`src/rtl/jtcps15_outvol_if.sv`:
```
// Stereo sample stream between the QSound block, the output gain stage and the mixer.
interface jtcps15_outvol_if;
    logic signed [15:0] left_in;
    logic signed [15:0] right_in;
    logic               sample_in;
    logic signed [15:0] left;
    logic signed [15:0] right;
    logic               sample;
    logic               clip;

    // master: the producer of input samples, which also consumes the results
    modport master (
        output left_in, right_in, sample_in,
        input  left, right, sample, clip
    );

    // slave: the gain stage itself
    modport slave (
        input  left_in, right_in, sample_in,
        output left, right, sample, clip
    );
endinterface

```
`src/rtl/jtcps15_outvol.sv`:
```
// Output gain stage: user volume in 2 dB steps, rounding and saturation,
// one multiplier shared between the left and right channels.
module jtcps15_outvol #(
    parameter int DEF_IDX = 16,
    parameter int REPEAT  = 12_000_000,
    parameter int RW      = 24
) (
    input  logic                clk,
    input  logic                rst_n,
    input  logic                vol_up,
    input  logic                vol_down,
    jtcps15_outvol_if.slave     aud,
    output logic                overrun,
    output logic [4:0]          vol_idx
);
    localparam logic [4:0] MAX_IDX = 5'd19;

    typedef enum logic [1:0] { IDLE, MULL, MULR, OUT } state_t;

    state_t             state, nxt;
    logic [4:0]         pend;
    logic               up_l, dn_l;
    logic [RW-1:0]      rcnt;
    logic signed [15:0] lat_l, lat_r;
    logic [15:0]        gain;
    logic signed [15:0] res_l;
    logic               sat_l;

    // Unity is 16'h4000; idx n gives 2*(n-16) dB, idx 0 is mute.
    function automatic logic [15:0] gain_of(input logic [4:0] i);
        case (i)
            5'd1:    gain_of = 16'd518;
            5'd2:    gain_of = 16'd652;
            5'd3:    gain_of = 16'd821;
            5'd4:    gain_of = 16'd1034;
            5'd5:    gain_of = 16'd1301;
            5'd6:    gain_of = 16'd1638;
            5'd7:    gain_of = 16'd2063;
            5'd8:    gain_of = 16'd2597;
            5'd9:    gain_of = 16'd3269;
            5'd10:   gain_of = 16'd4115;
            5'd11:   gain_of = 16'd5181;
            5'd12:   gain_of = 16'd6523;
            5'd13:   gain_of = 16'd8211;
            5'd14:   gain_of = 16'd10338;
            5'd15:   gain_of = 16'd13014;
            5'd16:   gain_of = 16'd16384;
            5'd17:   gain_of = 16'd20626;
            5'd18:   gain_of = 16'd25967;
            5'd19:   gain_of = 16'd32690;
            default: gain_of = 16'd0;
        endcase
    endfunction

    // Shared multiplier: operand picked by state, then half-up round and saturate.
    logic signed [32:0] mul_a, mul_g, prod, shr;
    logic signed [15:0] sat_val;
    logic               sat_flag;

    always_comb begin
        mul_a    = (state == MULR) ? 33'(lat_r) : 33'(lat_l);
        mul_g    = $signed({17'd0, gain});
        prod     = mul_a * mul_g;
        shr      = (prod + 33'sd8192) >>> 14;
        sat_flag = 1'b1;
        if (shr > 33'sd32767)
            sat_val = 16'sh7fff;
        else if (shr < -33'sd32768)
            sat_val = 16'sh8000;
        else begin
            sat_val  = shr[15:0];
            sat_flag = 1'b0;
        end
    end

    // Key handling: step on edges, auto-repeat while one key is held alone.
    always_ff @(posedge clk or negedge rst_n) begin
        if (!rst_n) begin
            pend <= 5'(DEF_IDX);
            up_l <= 1'b0;
            dn_l <= 1'b0;
            rcnt <= '0;
        end else begin
            up_l <= vol_up;
            dn_l <= vol_down;
            if (vol_up && vol_down) begin
                rcnt <= '0;
            end else if (vol_up) begin
                if (!up_l || rcnt == RW'(REPEAT - 1)) begin
                    rcnt <= '0;
                    if (pend != MAX_IDX) pend <= pend + 5'd1;
                end else begin
                    rcnt <= rcnt + 1'b1;
                end
            end else if (vol_down) begin
                if (!dn_l || rcnt == RW'(REPEAT - 1)) begin
                    rcnt <= '0;
                    if (pend != 5'd0) pend <= pend - 5'd1;
                end else begin
                    rcnt <= rcnt + 1'b1;
                end
            end else begin
                rcnt <= '0;
            end
        end
    end

    // State register.
    always_ff @(posedge clk or negedge rst_n) begin
        if (!rst_n) state <= IDLE;
        else        state <= nxt;
    end

    // Next state: one cycle per stage once a sample is accepted.
    always_comb begin
        nxt = state;
        case (state)
            IDLE: if (aud.sample_in) nxt = MULL;
            MULL: nxt = MULR;
            MULR: nxt = OUT;
            OUT:  nxt = IDLE;
            default: nxt = IDLE;
        endcase
    end

    // Datapath: latch on accept, left result in MULL, publish both in MULR so
    // the strobe is high exactly while in OUT.
    always_ff @(posedge clk or negedge rst_n) begin
        if (!rst_n) begin
            lat_l      <= '0;
            lat_r      <= '0;
            gain       <= '0;
            res_l      <= '0;
            sat_l      <= 1'b0;
            vol_idx    <= 5'(DEF_IDX);
            overrun    <= 1'b0;
            aud.left   <= '0;
            aud.right  <= '0;
            aud.sample <= 1'b0;
            aud.clip   <= 1'b0;
        end else begin
            aud.sample <= 1'b0;
            aud.clip   <= 1'b0;
            if (aud.sample_in && state != IDLE) overrun <= 1'b1;
            case (state)
                IDLE: if (aud.sample_in) begin
                    lat_l   <= aud.left_in;
                    lat_r   <= aud.right_in;
                    gain    <= gain_of(pend);
                    vol_idx <= pend;
                end
                MULL: begin
                    res_l <= sat_val;
                    sat_l <= sat_flag;
                end
                MULR: begin
                    aud.left   <= res_l;
                    aud.right  <= sat_val;
                    aud.sample <= 1'b1;
                    aud.clip   <= sat_l | sat_flag;
                end
                default: ;
            endcase
        end
    end
endmodule
```
`src/flat_wrapper.sv`:
```
// flat-port wrapper written by rule: the top's interface ports become plain ports
module jtcps15_outvol_flat 
#(
    parameter int DEF_IDX = 16,
    parameter int REPEAT  = 12_000_000,
    parameter int RW      = 24
)
  (clk, rst_n, vol_up, vol_down, overrun, vol_idx, aud_left_in, aud_right_in, aud_sample_in, aud_left, aud_right, aud_sample, aud_clip);
  jtcps15_outvol_if aud_i ();
  input  logic clk;
  input  logic rst_n;
  input  logic vol_up;
  input  logic vol_down;
  output logic overrun;
  output logic [4:0] vol_idx;
  input wire logic [$bits(aud_i.left_in)-1:0] aud_left_in;
  input wire logic [$bits(aud_i.right_in)-1:0] aud_right_in;
  input wire logic [$bits(aud_i.sample_in)-1:0] aud_sample_in;
  output wire logic [$bits(aud_i.left)-1:0] aud_left;
  output wire logic [$bits(aud_i.right)-1:0] aud_right;
  output wire logic [$bits(aud_i.sample)-1:0] aud_sample;
  output wire logic [$bits(aud_i.clip)-1:0] aud_clip;
  assign aud_i.left_in = aud_left_in;
  assign aud_i.right_in = aud_right_in;
  assign aud_i.sample_in = aud_sample_in;
  assign aud_left = aud_i.left;
  assign aud_right = aud_i.right;
  assign aud_sample = aud_i.sample;
  assign aud_clip = aud_i.clip;
  jtcps15_outvol #(.DEF_IDX(DEF_IDX), .REPEAT(REPEAT), .RW(RW)) u_core (.clk(clk), .rst_n(rst_n), .vol_up(vol_up), .vol_down(vol_down), .aud(aud_i), .overrun(overrun), .vol_idx(vol_idx));
endmodule
```
`config.mk`:
```
export PLATFORM = asap7
export DESIGN_NAME = jtcps15_outvol_flat
export DESIGN_NICKNAME = d
export VERILOG_FILES = /design/src/rtl/jtcps15_outvol_if.sv /design/src/rtl/jtcps15_outvol.sv /design/src/flat_wrapper.sv
export SDC_FILE = /design/constraint.sdc
export NUM_CORES = 1
export LEC_CHECK = 0
export BUFFER_PORTS_ARGS = -buffer_cell BUFx2_ASAP7_75t_R
export CAP_MARGIN = 15
export CORE_UTILIZATION = 38
export CORNER = BC
export DETAILED_ROUTE_END_ITERATION = 10
export PLACE_DENSITY_LB_ADDON = 0.12
export SETUP_SLACK_MARGIN = 10.0
export SLEW_MARGIN = 20
export SYNTH_ARGS = -nofsm -noshare
export SYNTH_HDL_FRONTEND = slang
export SYNTH_SLANG_ARGS = --single-unit
```
`constraint.sdc`:
```
# times in ps, capacitances in fF
create_clock -name clk -period 750 [get_ports clk]
set_clock_uncertainty 5 [all_clocks]
set_input_delay 150 -clock clk [delete_from_list [all_inputs] [get_ports clk]]
set_output_delay 150 -clock clk [all_outputs]
set_load 0.5 [all_outputs]
```
`asap7_excerpts/config.mk`:
```
# Excerpt of asap7/config.mk
# A value set with ?= is a default, which the design's own settings replace.
export DONT_USE_CELLS          = *x1p*_ASAP7* *xp*_ASAP7*
export DONT_USE_CELLS          += SDF* ICG*
export MIN_ROUTING_LAYER       ?= M2
export MIN_CLK_ROUTING_LAYER   ?= M4
export MAX_ROUTING_LAYER       ?= M7
```
`asap7_excerpts/tech.lef`:
```
# Excerpt of asap7/lef/asap7_tech_1x_201209.lef
LAYER M1
  TYPE ROUTING ;
  DIRECTION VERTICAL ;
  PITCH 0.036 ;
  WIDTH 0.018 ;
END M1
LAYER M2
  TYPE ROUTING ;
  DIRECTION HORIZONTAL ;
  WIDTH 0.018 ;
  PITCH 0.045 0.036 ;
END M2
LAYER M3
  TYPE ROUTING ;
  DIRECTION VERTICAL ;
  PITCH 0.036 ;
  WIDTH 0.018 ;
END M3
LAYER M4
  TYPE ROUTING ;
  DIRECTION HORIZONTAL ;
  PITCH 0.048 ;
  WIDTH 0.024 ;
END M4
LAYER M5
  TYPE ROUTING ;
  DIRECTION VERTICAL ;
  PITCH 0.048 ;
  WIDTH 0.024 ;
END M5
LAYER M6
  TYPE ROUTING ;
  DIRECTION HORIZONTAL ;
  PITCH 0.064 ;
  WIDTH 0.032 ;
END M6
LAYER M7
  TYPE ROUTING ;
  DIRECTION VERTICAL ;
  PITCH 0.064 ;
  WIDTH 0.032 ;
  TYPE ROUTING ;
  DIRECTION VERTICAL ;
END M7
# Excerpt of asap7/lef/asap7sc7p5t_28_R_1x_220121a.lef
SITE asap7sc7p5t
  CLASS CORE ;
  SIZE 0.054 BY 0.270 ;
END asap7sc7p5t
```
`asap7_excerpts/setRC.tcl`:
```
# Excerpt of asap7/setRC.tcl
# Resistance in kohm and capacitance in fF, per um of wire. Final timing uses extracted values instead.
set_layer_rc -layer M2 -resistance 4.62311E-02 -capacitance 1.84542E-01
set_layer_rc -layer M3 -resistance 3.63251E-02 -capacitance 1.53955E-01
set_layer_rc -layer M4 -resistance 2.03083E-02 -capacitance 1.89434E-01
set_layer_rc -layer M5 -resistance 1.93005E-02 -capacitance 1.71593E-01
set_layer_rc -layer M6 -resistance 1.18619E-02 -capacitance 1.76146E-01
set_layer_rc -layer M7 -resistance 1.25311E-02 -capacitance 1.47030E-01
set_wire_rc -signal -resistance 3.23151E-02 -capacitance 1.73323E-01
set_wire_rc -clock -resistance 5.13971E-02 -capacitance 1.44549E-01
```
`asap7_excerpts/cells.lib`:
```
/* Parts of the Liberty data used for synthesis and timing (excerpt, values as in the source). It
   holds, for a selection of cell families, the type with the most instances after synthesis of run
   1. It also covers part of the worst setup path after synthesis of run 1. Delay tables are given
   for some arcs of that path. Of an arc's conditions, only those that set its delay on the path are
   kept. All files have the units and conditions of the first. Other cells, attributes and tables
   are omitted. */
/* asap7/lib/NLDM/asap7sc7p5t_INVBUF_RVT_FF_nldm_220122.lib.gz */
library (asap7sc7p5t_INVBUF_RVT_FF_nldm_211120) {
  delay_model : table_lookup;
  capacitive_load_unit (1,ff);
  leakage_power_unit : "1pW";
  time_unit : "1ps";
  voltage_unit : "1V";
  nom_temperature : 0;
  nom_voltage : 0.77;
  operating_conditions (PVT_0P77V_0C) {
    process : 1;
    temperature : 0;
    voltage : 0.77;
  }
  lu_table_template (delay_template_7x7_x1) {
    variable_1 : input_net_transition;
    variable_2 : total_output_net_capacitance;
  }
  cell (BUFx2_ASAP7_75t_R) {
    area : 0.0729;
    pin (Y) {
      direction : output;
      function : "A";
      timing () {
        related_pin : "A";
        timing_sense : positive_unate;
        timing_type : combinational;
        cell_rise (delay_template_7x7_x1) {
          index_1 ("5, 10, 20, 40, 80, 160, 320");
          index_2 ("1.44, 2.88, 5.76, 11.52, 23.04, 46.08, 92.16");
          values ( \
            "12.833, 15.1458, 19.2469, 27.0069, 42.2618, 72.6543, 133.354", \
            "14.375, 16.6819, 20.7855, 28.5441, 43.7948, 74.1835, 134.892", \
            "17.1077, 19.4002, 23.4934, 31.2509, 46.5124, 76.8973, 137.61", \
            "20.8177, 23.184, 27.2907, 35.1222, 50.3904, 80.7705, 141.482", \
            "25.6039, 28.1015, 32.3042, 40.0777, 55.4388, 85.8452, 146.558", \
            "31.6728, 34.398, 38.8072, 46.5747, 61.8341, 92.0182, 152.527", \
            "38.4882, 41.6179, 46.4592, 54.3858, 69.8277, 100.137, 160.306" \
          );
        }
      }
    }
    pin (A) {
      direction : input;
      capacitance : 0.577042;
      rise_capacitance : 0.577042;
      fall_capacitance : 0.576706;
    }
  }
  cell (INVx1_ASAP7_75t_R) {
    area : 0.04374;
    leakage_power () {
      value : 32.6162;
    }
    pin (Y) {
      direction : output;
      function : "!A";
    }
    pin (A) {
      direction : input;
      capacitance : 0.683716;
      rise_capacitance : 0.683678;
      fall_capacitance : 0.683716;
    }
  }
}
/* asap7/lib/NLDM/asap7sc7p5t_SIMPLE_RVT_FF_nldm_211120.lib.gz */
library (asap7sc7p5t_SIMPLE_RVT_FF_nldm_250407) {
  lu_table_template (delay_template_7x7) {
    variable_1 : input_net_transition;
    variable_2 : total_output_net_capacitance;
  }
  cell (FAx1_ASAP7_75t_R) {
    area : 0.20412;
    cell_leakage_power : 145.43;
    leakage_power () {
      value : 145.43;
    }
    pin (CON) {
      direction : output;
      function : "(!A * !B) + (!A * !CI) + (!B * !CI)";
    }
    pin (SN) {
      direction : output;
      function : "(A * B * !CI) + (A * !B * CI) + (!A * B * CI) + (!A * !B * !CI)";
    }
    pin (A) {
      direction : input;
      capacitance : 2.04328;
      rise_capacitance : 2.04328;
      fall_capacitance : 2.0414;
    }
    pin (B) {
      direction : input;
      capacitance : 2.24198;
      rise_capacitance : 2.23871;
      fall_capacitance : 2.24198;
    }
    pin (CI) {
      direction : input;
      capacitance : 1.65129;
      rise_capacitance : 1.64904;
      fall_capacitance : 1.65129;
    }
  }
  cell (MAJx2_ASAP7_75t_R) {
    area : 0.13122;
    pin (Y) {
      direction : output;
      function : "(A * B) + (A * C) + (B * C)";
      timing () {
        related_pin : "C";
        timing_sense : positive_unate;
        timing_type : combinational;
        when : "(!A * B)";
        cell_fall (delay_template_7x7) {
          index_1 ("5, 10, 20, 40, 80, 160, 320");
          index_2 ("1.44, 2.88, 5.76, 11.52, 23.04, 46.08, 92.16");
          values ( \
            "19.4787, 22.0238, 26.22, 33.548, 47.25, 74.1126, 127.639", \
            "20.8327, 23.3755, 27.5774, 34.9111, 48.6112, 75.4806, 129.027", \
            "23.2751, 25.8125, 30.0167, 37.3536, 51.0621, 77.9285, 131.46", \
            "27.2151, 29.8201, 34.1, 41.498, 55.2253, 82.0925, 135.631", \
            "32.8908, 35.6421, 40.0452, 47.5941, 61.4261, 88.3516, 141.877", \
            "41.1653, 44.1324, 48.7748, 56.5461, 70.5465, 97.4658, 151.056", \
            "53.8078, 57.1327, 62.2559, 70.4565, 84.713, 111.675, 165.274" \
          );
        }
      }
    }
    pin (A) {
      direction : input;
      capacitance : 0.660089;
      rise_capacitance : 0.660089;
      fall_capacitance : 0.659783;
    }
    pin (B) {
      direction : input;
      capacitance : 1.2507;
      rise_capacitance : 1.23965;
      fall_capacitance : 1.2507;
    }
    pin (C) {
      direction : input;
      capacitance : 1.07706;
      rise_capacitance : 1.07451;
      fall_capacitance : 1.07706;
    }
  }
  cell (NOR2x1_ASAP7_75t_R) {
    area : 0.08748;
    cell_leakage_power : 45.8729;
    leakage_power () {
      value : 45.8729;
    }
    pin (Y) {
      direction : output;
      function : "(!A * !B)";
    }
    pin (A) {
      direction : input;
      capacitance : 1.08944;
      rise_capacitance : 1.05275;
      fall_capacitance : 1.08944;
    }
    pin (B) {
      direction : input;
      capacitance : 1.10419;
      rise_capacitance : 1.10419;
      fall_capacitance : 1.10223;
    }
  }
}
/* asap7/lib/NLDM/asap7sc7p5t_SEQ_RVT_FF_nldm_220123.lib */
library (asap7sc7p5t_SEQ_RVT_FF_nldm_220123) {
  cell (DFFASRHQNx1_ASAP7_75t_R) {
    area : 0.37908;
    leakage_power () {
      value : 190.671;
    }
    pin (QN) {
      direction : output;
      function : "IQN";
    }
    pin (CLK) {
      direction : input;
      capacitance : 0.503152;
      rise_capacitance : 0.503152;
      fall_capacitance : 0.502958;
    }
    pin (D) {
      direction : input;
      capacitance : 0.623429;
      rise_capacitance : 0.623429;
      fall_capacitance : 0.620511;
    }
    pin (RESETN) {
      direction : input;
      capacitance : 0.802909;
      rise_capacitance : 0.802909;
      fall_capacitance : 0.800303;
    }
    pin (SETN) {
      direction : input;
      capacitance : 1.16446;
      rise_capacitance : 1.16211;
      fall_capacitance : 1.16446;
    }
    ff (IQN,IQNN) {
      clear : "!SETN";
      clocked_on : "CLK";
      next_state : "!D";
      preset : "!RESETN";
    }
  }
}
```
Use of the excerpt's cells after synthesis of run 1
Instances and area: INVx1 (count 407, total area 17.802 µm²); NOR2x1 (count 199, total area 17.409 µm²); FAx1 (count 196, total area 40.008 µm²); DFFASRHQNx1 (count 137, total area 51.934 µm²); BUFx2 (count 115, total area 8.384 µm²); MAJx2 (count 66, total area 8.661 µm²); types not in the excerpt (44) (count 1003, total area 112.310 µm²); all cells (count 2123, total area 256.506 µm²).

Slew, load and delay along the worst setup path after synthesis of run 1
Ideal clock, no wire load.

Kind: reg2reg. Launch clock arrival: 0.0 ps.

Arcs: DFFASRHQNx1 (pins CLK->QN, edge in and out rise->fall, input transition 0.0 ps, output load 6.47 fF, cell delay 56.8 ps, arrival at the output 56.8 ps); BUFx3 (pins A->Y, edge in and out fall->fall, input transition 43.7 ps, output load 6.74 fF, cell delay 27.5 ps, arrival at the output 84.3 ps); NAND2x1 (pins A->Y, edge in and out fall->rise, input transition 15.4 ps, output load 5.77 fF, cell delay 24.9 ps, arrival at the output 109.2 ps); BUFx2 (pins A->Y, edge in and out rise->rise, input transition 39.9 ps, output load 6.28 fF, cell delay 28.0 ps, arrival at the output 137.2 ps); BUFx2 (pins A->Y, edge in and out rise->rise, input transition 22.2 ps, output load 5.99 fF, cell delay 24.2 ps, arrival at the output 161.4 ps); AO21x1 (pins A2->Y, edge in and out rise->rise, input transition 20.9 ps, output load 0.58 fF, cell delay 15.6 ps, arrival at the output 177.0 ps); BUFx2 (pins A->Y, edge in and out rise->rise, input transition 7.4 ps, output load 6.25 fF, cell delay 20.6 ps, arrival at the output 197.6 ps); BUFx2 (pins A->Y, edge in and out rise->rise, input transition 21.4 ps, output load 9.98 fF, cell delay 29.4 ps, arrival at the output 227.1 ps); NOR2x1 (pins B->Y, edge in and out rise->fall, input transition 32.5 ps, output load 2.24 fF, cell delay 16.1 ps, arrival at the output 243.2 ps); FAx1 (pins B->CON, edge in and out fall->rise, input transition 20.8 ps, output load 1.97 fF, cell delay 26.2 ps, arrival at the output 269.4 ps); FAx1 (pins CON->SN, edge in and out rise->fall, input transition 38.7 ps, output load 0.68 fF, cell delay 13.5 ps, arrival at the output 282.9 ps); INVx1 (pins A->Y, edge in and out fall->rise, input transition 20.6 ps, output load 1.65 fF, cell delay 12.3 ps, arrival at the output 295.2 ps); [... 14 more ...]; MAJx2 (pins C->Y, edge in and out fall->fall, input transition 9.0 ps, output load 3.39 fF, cell delay 23.8 ps, arrival at the output 608.9 ps); MAJx2 (pins C->Y, edge in and out fall->fall, input transition 14.7 ps, output load 1.08 fF, cell delay 21.3 ps, arrival at the output 630.3 ps); MAJx2 (pins C->Y, edge in and out fall->fall, input transition 9.4 ps, output load 0.65 fF, cell delay 19.3 ps, arrival at the output 649.5 ps); OA21x2 (pins A2->Y, edge in and out fall->fall, input transition 8.1 ps, output load 1.18 fF, cell delay 17.3 ps, arrival at the output 666.9 ps); AND2x2 (pins A->Y, edge in and out fall->fall, input transition 7.5 ps, output load 1.21 fF, cell delay 15.3 ps, arrival at the output 682.1 ps); AO21x1 (pins A1->Y, edge in and out fall->fall, input transition 6.7 ps, output load 0.64 fF, cell delay 14.5 ps, arrival at the output 696.7 ps); AO21x2 (pins B->Y, edge in and out fall->fall, input transition 6.8 ps, output load 4.20 fF, cell delay 23.0 ps, arrival at the output 719.6 ps); OA21x2 (pins A2->Y, edge in and out fall->fall, input transition 14.8 ps, output load 5.58 fF, cell delay 26.0 ps, arrival at the output 745.6 ps); OR2x6 (pins A->Y, edge in and out fall->fall, input transition 18.3 ps, output load 6.31 fF, cell delay 24.5 ps, arrival at the output 770.1 ps); BUFx2 (pins A->Y, edge in and out fall->fall, input transition 11.3 ps, output load 6.12 fF, cell delay 21.9 ps, arrival at the output 792.0 ps); AO21x1 (pins A1->Y, edge in and out fall->fall, input transition 18.2 ps, output load 1.16 fF, cell delay 19.4 ps, arrival at the output 811.4 ps); OA31x2 (pins A3->Y, edge in and out fall->fall, input transition 9.5 ps, output load 0.62 fF, cell delay 16.3 ps, arrival at the output 827.7 ps).

Arrival: 827.7 ps. Required time: 739.5 ps. Slack: -88.3 ps.

==> results of run 1 <==
[final timing paths]
| kind | startpoint | end | slack [ps] | cells after the start |
|---|---|---|---|---|
| worst max-delay path | u_core.state[1]$_DFFE_PN0P_ | u_core.aud.right[10]$_DFFE_PN0P_ | 13 | 32 |
| worst min-delay path | u_core.aud.right[15]$_DFFE_PN0P_ | u_core.aud.right[15]$_DFFE_PN0P_ | 35 | 1 |
| worst max register to register | u_core.state[1]$_DFFE_PN0P_ | u_core.aud.right[10]$_DFFE_PN0P_ | 13 | 32 |
| worst min register to register | u_core.aud.right[15]$_DFFE_PN0P_ | u_core.aud.right[15]$_DFFE_PN0P_ | 35 | 1 |
| max in group asynchronous | rst_n | u_core.lat_l[14]$_DFFE_PN0P_ | 528 | 2 |
| min in group asynchronous | rst_n | u_core.res_l[5]$_DFFE_PN0P_ | 95 | 1 |
[timing repair]
action                                  CTS  global route
hold endpoints to repair                  0             0
pin swaps                                31            65
endpoints found under the setup margin   34            34
cloned                                    3             0
setup buffers                            22            28
gates resized for setup                  16            33
[sequential cells by signal, indices dropped and copies added, names as in the netlist]
signal and count:
u_core.res_l 16, u_core.state 2, u_core.gain 15, u_core.vol_idx 5, u_core.pend 5, u_core.aud.left 16, u_core.rcnt 24, u_core.sat_l 1
u_core.aud.right 16, u_core.aud.sample 1, u_core.lat_r 16, u_core.overrun 1, u_core.up_l 1, u_core.aud.clip 1, u_core.dn_l 1, u_core.lat_l 16
[cells in the final DEF (no fill, tap or decap), types with 5 or more instances in the layout]
cell type      n
AO32x1        12
OA31x2        23
AO21x1       116
AOI211x1       8
AO211x2       10
BUFx16f       16
AND3x1        88
AO221x1        5
NOR2x1       189
INVx1        405
AND2x4         5
BUFx3        157
OR5x1          6
AO21x2        12
AND3x4         8
XNOR2x2      108
DFFASRHQNx1  137
AOI21x1       17
BUFx6f        41
NOR2x2        10
OR2x2        125
OA211x2       22
OR4x1         28
OA21x2        76
AND4x1        22
FAx1         196
OR3x1         61
AND2x2        48
MAJx2         66
BUFx2         76
TIEHIx1      137
NAND2x1       88
XOR2x2        52
NAND3x1        6
OAI21x1       12
[cells by family after synthesis]
group	Yosys count	synth area share, %
AND/OR/NAND/NOR	700	25.1
buffers and inverters	537	10.9
AO/OA/AOI/OAI	326	14.8
adder cells (fa/ha/maj)	262	19.0
XOR/XNOR	160	10.0
flip-flops	137	20.2
other	1	0.0171
[area by class of cell]
cell class,count,area [um2]
Tap cell,238,6.94
Fill cell,3553,370
Tie cell,137,5.99
Sequential cell,137,51.9
Timing Repair Buffer,278,26.1
Clock inverter,10,1.40
Multi-Input combinational cell,1449,178
Clock buffer,22,6.20
Inverter,410,18.0
[worst max-delay path: cells and delay by family, from the launching register on]
kind,cells,cell delay [ps]
buffers and inverters,9,145
flip-flops,1,45
adder cells (fa/ha/maj),10,286
AND/OR/NAND/NOR,7,117
AO/OA/AOI/OAI,6,117
[through the flow]
stage | std cells | hold slack, ps | setup slack [ps] | utilization (%) | TNS [ps]
CTS | 2653 | 35.2 | 9.79 | 43.7 | 0
finish | 2681 | 34.6 | 13.0 | 44.3 | 0
global route | 2681 | 36.2 | -14.3 | 44.3 | -339
detailed placement | 2596 | 35.0 | -20.4 | 42.1 | -477
global placement | 2596 | 34.5 | -17.2 | 42.1 | -379
floorplan | 2259 | 33.0 | -37.4 | - | -1087
[metal layers]
layer  vias to the layer above  GRT usage (%)
M7                           -              0
M5                           0           1.18
M6                           0              0
M3                         788           18.8
M1                        6738              -
M4                          49           1.69
M2                       10500           22.3
==> out/results.txt, run 1 <==
Post-route minimum period: 737 ps
Die height: 28.0 um
Leading post-synthesis cells by cell area: DFFASRHQNx1, FAx1, INVx1, NOR2x1, XNOR2x2
M3 wire length: 2910 um
Distinct cells, synth: 50
WP data required: 790 ps
Setup crit start kind: flop
Global route overflow: 0
Max Used Layer: M5
Vias in the first global route: 17200
DR DRC count: 0
Global-route wire length before repair: 9220 um
CTS root buf: BUFx8
Initial drt markers: 480
Worst Path Max Fanout: 8
DRT Wirelength: 5740 um
Most frequent cell after synthesis: INVx1
CP arrival: 777 ps
Avg Inst Size Synth: 0.121 um2
Worst skew pair latency: 64 ps
Worst Hold Class: flop to flop
Maxcap violations: 0
Run status: finished, final reports clean
Synthesis-to-layout area growth: 14.8%
Final Cycle Share: 98.3%
Gate Count Post-Synth: 2123
Largest net degree at the start of global routing: 63
Layout cell share with drive strength beyond 1: 36.7%
Hold buffers post-CTS: 0
Row cnt: 95
Area leader, netlist: DFFASRHQNx1
Top_reg_cell synth: DFFASRHQNx1
M4 wire len: 381 um
Vias: 18100
ANT nets after route: 0
GPL Wtd Cong: 0.570
Commonest cells post-synth: INVx1, NOR2x1, FAx1, DFFASRHQNx1
Worst Tran Pin Value: 227 ps
CTS Buf Count: 17
Synth warn: 1
Final Cell Area: 294 um2
Initial Utilization: 38.6%
Final setup fails: 0
Top Ports: 77
Final Slew Violations: 0
GRT Overall Usage: 9.06%
Fin nets: 2663
Slowest CP cell: DFFASRHQNx1
M2 WL: 2390 um
Die Span X: 28.0 um
Async SR Flop Fraction: 100%
Final hold vios: 0
Post-DR wirelength/cell: 2.14 um
First drt pass iteration count: 4
Clock slew at reported path FFs: 10 ps
Instance area at placement: 280 um2
Slew headroom: 29.1%
Port bufs: 76
# clock sinks: 137
CTS tree: built
Clk buf depth: 2
Flops & latches, synth: 137
H-Tree Depth: 4
Synth top area share: 20.2%
CP Capture Type: flop
Core area: 665 um2
Antenna cell count: 0
Critical path's largest stage delay: 45 ps
Final HPWL DP: 4670 um
CP Class: flop to flop
RSZ-0062 raised after global routing: yes
DR vias/cell: 6.75
Fmax: 1.36 GHz
Post-synthesis sequential area ratio: 20.2%
Mapped Area: 257 um2
Die area: 783 um2
Power of run 1 is not shown: default switching activity piles up to over one toggle a cycle in this logic, so the estimate is an artifact.
==> inputs of run 2 (changes only) <==
Settings changed: CAP_MARGIN 15 to default, SETUP_SLACK_MARGIN 10.0 to 50.0.
==> out/results.txt, run 2 (synthesis results as in run 1) <==
Fillers: 3552 (-0.028%)
Worst Tran Pin Value: 198 ps (-29.1 ps)
Vias: 18000 (-0.29%)
Run status: finished, final reports clean
Vias in the first global route: 17300 (+0.58%)
CP Class: flop to flop
Fin nets: 2661 (-0.075%)
Synthesis-to-layout area growth: 14.8% (about the same)
Antenna cell count: 0 (unchanged)
Maxcap violations: 0 (unchanged)
DRT Wirelength: 5750 um (+0.14%)
CP Capture Type: flop
Worst Path Max Fanout: 8 (unchanged)
Slew headroom: 38.2% (+9.1 points)
R2R cell count: 33 (+3.1%)
Area occupied by multi-input gates: 178 um2 (about the same)
Final Slew Violations: 0 (unchanged)
Die height: 28.0 um (unchanged)
CTS tree: built
Global-route wire length before repair: 9250 um (+0.35%)
Worst r2r src: u_core.state[1]$_DFFE_PN0P_
Worst Setup EP: u_core.res_l[8]$_DFFE_PN0P_
Cell repeated most along the worst path: FAx1
Critical R2R Capture: u_core.res_l[8]$_DFFE_PN0P_
Post-route minimum period: 738 ps (+0.801 ps)
# clock sinks: 137 (unchanged)
Top Ports: 77 (unchanged)
H-Tree Depth: 4 (unchanged)
CP arrival: 778 ps (about the same)
GPL Wtd Cong: 0.570 (unchanged)
Die area: 783 um2 (unchanged)
CTS root buf: BUFx8
WP data required: 790 ps (about the same)
First drt pass iteration count: 4 (unchanged)
Slowest CP cell: DFFASRHQNx1
Setup crit start kind: flop
Row cnt: 95 (unchanged)
Critical path's largest stage delay: 45 ps (about the same)
CTS Buf Count: 17 (unchanged)
ANT nets after route: 0 (unchanged)
Final setup fails: 0 (unchanged)
Initial Utilization: 38.6% (unchanged)
Commonest non-fill, non-tap cell in the layout: INVx1
Clk buf depth: 2 (unchanged)
Clock slew at reported path FFs: 10 ps (about the same)
RSZ-0062 raised after global routing: yes
Register area: 51.9 um2 (unchanged)
Most frequent cells in the layout: INVx1, FAx1, NOR2x1
Layout cell share with drive strength beyond 1: 36.8% (+0.071 points)
Die Span X: 28.0 um (unchanged)
Post-DR wirelength/cell: 2.15 um (+0.21%)
Hold WS: 34.5 ps (-0.108 ps)
Largest net degree at the start of global routing: 63 (unchanged)
Global route overflow: 0 (unchanged)
Max reg flops: 24 (unchanged)
GRT Overall Usage: 9.09% (+0.028 points)
Final HPWL DP: 4670 um (unchanged)
Port bufs: 76 (unchanged)
Fmax: 1.36 GHz (-0.11%)
Worst Hold Class: flop to flop
Initial drt markers: 512 (+6.7%)
Reg2reg setup slack: 12 ps (about the same)
Core area: 665 um2 (unchanged)
Total negative slack: 0 ps (unchanged)
CP Launch Point: u_core.state[1]$_DFFE_PN0P_
DR DRC count: 0 (unchanged)
Final Cycle Share: 98.4% (+0.11 points)
DR vias/cell: 6.73 (-0.21%)
Worst skew pair latency: 64 ps (about the same)
Final hold vios: 0 (unchanged)
Most flop-heavy register: u_core.rcnt
==> run 2: cell types whose count changed in the layout (fill, tap and decap cells not counted) <==
cell,change
BUFx12f,+1
INVx1,-1
INVx2,+1
NOR2x1,-1
NOR2x2,+1
AND3x2,+1
AND3x1,-1
BUFx3,-3
BUFx2,+1
BUFx4f,-1
==> run 2: timing repair <==
item,4_1_cts,5_1_grt
resized for setup,28,30
hold buffers,0,0
endpoints found under the setup margin,34,34
pin swaps,59,59
setup buffers,35,12
cloned,4,0
==> run 2: routing by layer <==
| metal | GRT usage [%] | wire [um] |
|---|---|---|
| M2 | 22.3 | 2400 |
| M3 | 18.9 | 2920 |
| M4 | 1.77 | 368 |
| M5 | 1.18 | 60 |
| M6 | 0 | 0 |
| M7 | 0 | 0 |
==> run 2: worst min-delay path by stage <==
stage	cells past startpoint	from	to	slack, ps
2_1_floorplan	1	u_core.aud.right[15]$_DFFE_PN0P_	u_core.aud.right[15]$_DFFE_PN0P_	33
3_3_place_gp	1	u_core.aud.right[15]$_DFFE_PN0P_	u_core.aud.right[15]$_DFFE_PN0P_	34
3_5_place_dp	1	u_core.aud.right[15]$_DFFE_PN0P_	u_core.aud.right[15]$_DFFE_PN0P_	35
4_1_cts	1	u_core.aud.right[15]$_DFFE_PN0P_	u_core.aud.right[15]$_DFFE_PN0P_	35
5_1_grt	1	u_core.aud.right[15]$_DFFE_PN0P_	u_core.aud.right[15]$_DFFE_PN0P_	36
6_report	1	u_core.aud.right[15]$_DFFE_PN0P_	u_core.aud.right[15]$_DFFE_PN0P_	34
==> run 2: final cells by class <==
| class | instances | share of cell area (%) |
|---|---|---|
| clock buffer | 22 | 2.10 |
| timing repair buffer | 276 | 8.83 |
| inverter | 410 | 6.13 |
| tie | 137 | 2.04 |
| sequential | 137 | 17.6 |
| tap | 238 | 2.36 |
| multi-input combinational | 1449 | 60.4 |
| clock inverter | 10 | 0.475 |
==> run 2: stage by stage <==
stage	utilization, %	cells	instance area [um2]	worst slack [ps]
after global routing	44.3	2679	294	-13.2
after detailed placement	42.1	2596	280	-20.4
final	44.3	2679	294	12.2
after global placement	42.1	2596	280	-17.2
after floorplan	-	2259	264	-37.4
after CTS	43.9	2667	292	12.1
==> run 2: critical path, delay by kind of cell (launching register included) <==
kind            cells  cell delay, ps
fa+ha+maj          11             305
compound gates      6             115
simple gates        6              93
buf+inv            10             151
flops               1              44
Power of run 2 is left out for the same reason.
==> inputs of run 3 (changes only) <==
Settings changed: CORE_UTILIZATION 38 to 58, GPL_TIMING_DRIVEN from default to 0.
==> out/results.txt, run 3 (synthesis results as in run 1) <==
M2 WL: 1890 um (-21%)
Slowest CP cell: DFFASRHQNx1
Port bufs: 76 (unchanged)
Largest net degree at the start of global routing: 57 (-9.5%)
Die height: 23.0 um (-18%)
Layout cell share with drive strength beyond 1: 37.9% (+1.1 points)
CP Class: flop to flop
Global-route wire length before repair: 9330 um (+0.89%)
CP arrival: 832 ps (+55 ps)
Post-DR wirelength/cell: 2.23 um (+4.1%)
Critical path's largest stage delay: 46 ps (about the same)
Clk buf depth: 2 (unchanged)
CTS tree: built
WP data required: 806 ps (+16 ps)
Most flop-heavy register: u_core.rcnt
H-Tree Depth: 4 (unchanged)
Worst Hold Class: flop to flop
Hold buffers post-CTS: 0 (unchanged)
CTS Buf Count: 17 (unchanged)
CTS root buf: BUFx4
Die area: 530 um2 (-32%)
Post-route setup slack: -26.1 ps (-38.2 ps)
Worst Tran Pin Value: 149 ps (-49.2 ps)
Synthesis-to-layout area growth: 16.0%
Global route overflow: 0 (unchanged)
Hold WS: 36.8 ps (+2.31 ps)
Setup crit start kind: flop
Antenna cell count: 0 (unchanged)
Worst skew pair latency: 67 ps (+3 ps)
Final HPWL DP: 4760 um (+2.0%)
Fillers: 2371 (-33%)
DR DRC count: 0 (unchanged)
GPL Wtd Cong: 0.611 (+7.3%)
Final Cycle Share: 103% (+5.1 points)
Fin nets: 2727 (+2.5%)
Vias in the first global route: 18000 (+4.5%)
Final setup fails: 32 (+32)
Post-route minimum period: 776 ps (+38.2 ps)
Initial drt markers: 492 (-3.9%)
Cell repeated most along the worst path: FAx1
Slew headroom: 53.6% (+15 points)
Commonest non-fill, non-tap cell in the layout: INVx1
Worst path bufs/invs: 10 (unchanged)
Fmax: 1.29 GHz (-4.9%)
Final Slew Violations: 0 (unchanged)
M4 wire len: 612 um (+66%)
Initial Utilization: 58.9% (+20 points)
Most frequent cells in the layout: INVx1, FAx1, NOR2x1
Clock slew at reported path FFs: 13 ps (+3 ps)
# clock sinks: 137 (unchanged)
Run status: complete, but fails checks
RSZ-0062 raised after global routing: yes
DR vias/cell: 7.19 (+6.8%)
Die Span X: 23.0 um (-18%)
Max reg flops: 24 (unchanged)
ANT nets after route: 0 (unchanged)
Top Ports: 77 (unchanged)
First drt pass iteration count: 4 (unchanged)
Row cnt: 77 (-19%)
Largest delay contributor family on the critical path: adder cells
GRT Overall Usage: 13.8% (+4.7 points)
Failing checks: setup timing
Max Used Layer: M5
CP Capture Type: flop
M3 wire length: 3210 um (+9.7%)
Core area: 436 um2 (-34%)
Final hold vios: 0 (unchanged)
DRT Wirelength: 5950 um (+3.4%)
Worst Path Max Fanout: 8 (unchanged)
Vias: 19100 (+6.1%)
Maxcap violations: 0 (unchanged)
run 3: changes by cell type in the layout (fill, tap and decap cells not counted), moves of 5 or more:
cell and delta:
NOR2x1 +5, AO21x1 +6, AO21x2 -6, BUFx16f -14
BUFx12f +8, BUFx3 -36, BUFx6f +8, BUFx2 +81
NOR2x2 -5, BUFx10 +16
run 3: final cells by class:
class	instances	area [um2]	area share, %
flip-flops and latches	137	51.9	17.5
multi-input cells	1448	178	59.7
tie cells	137	5.99	2.01
clock buffers	19	3.67	1.23
inverters	410	18.1	6.07
clock inverters	13	2.73	0.916
well taps	154	4.49	1.51
plain buffers	127	13.5	4.55
repair buffers	216	19.6	6.59
run 3: worst paths after layout:
path	from	cells past startpoint	endpoint	slack, ps
max	u_core.state[1]$_DFFE_PN0P_	31	u_core.res_l[0]$_DFFE_PN0P_	-26
min	u_core.res_l[15]$_DFFE_PN0P_	1	u_core.res_l[15]$_DFFE_PN0P_	37
max reg2reg	u_core.state[1]$_DFFE_PN0P_	31	u_core.res_l[0]$_DFFE_PN0P_	-26
min reg2reg	u_core.res_l[15]$_DFFE_PN0P_	1	u_core.res_l[15]$_DFFE_PN0P_	37
max in group asynchronous	rst_n	2	u_core.res_l[0]$_DFFE_PN0P_	554
min in group asynchronous	rst_n	1	u_core.lat_r[8]$_DFFE_PN0P_	82
run 3: worst register-to-register path: cells and delay by family (launching register included):
| family | cells | stage delay [ps] |
|---|---|---|
| compound gates | 4 | 85 |
| fa+ha+maj | 11 | 339 |
| simple gates | 6 | 130 |
| buf+inv | 10 | 165 |
| flops | 1 | 46 |
run 3: timing repair:
| action | CTS | global route |
|---|---|---|
| hold endpoints to repair | 0 | 0 |
| setup buffers | 112 | 22 |
| pin swaps | 88 | 42 |
| gates resized for setup | 78 | 11 |
| gates cloned | 4 | 0 |
| setup endpoints to repair | 34 | 34 |
run 3: per-stage QoR:
| step | util, % | area, um2 | worst slack, ps | std cells | TNS, ps |
|---|---|---|---|---|---|
| after floorplan | - | 264 | -37.4 | 2259 | -1087 |
| after global placement | 63.0 | 274 | -107 | 2489 | -3353 |
| after detailed placement | 63.1 | 275 | -113 | 2491 | -3537 |
| after CTS | 67.8 | 295 | -22.2 | 2639 | -552 |
| after global routing | 68.3 | 298 | -51.5 | 2661 | -1536 |
| final | 68.3 | 298 | -26.1 | 2661 | -646 |
run 3: layer usage:
layer / vias to the layer above / global-route usage, %
M1: 6864 / -
M2: 10800 / 29.2
M3: 1268 / 30.6
M4: 162 / 3.04
M5: 0 / 4.18
M6: 0 / 0
M7: - / 0
Power of run 3 is left out for the same reason.
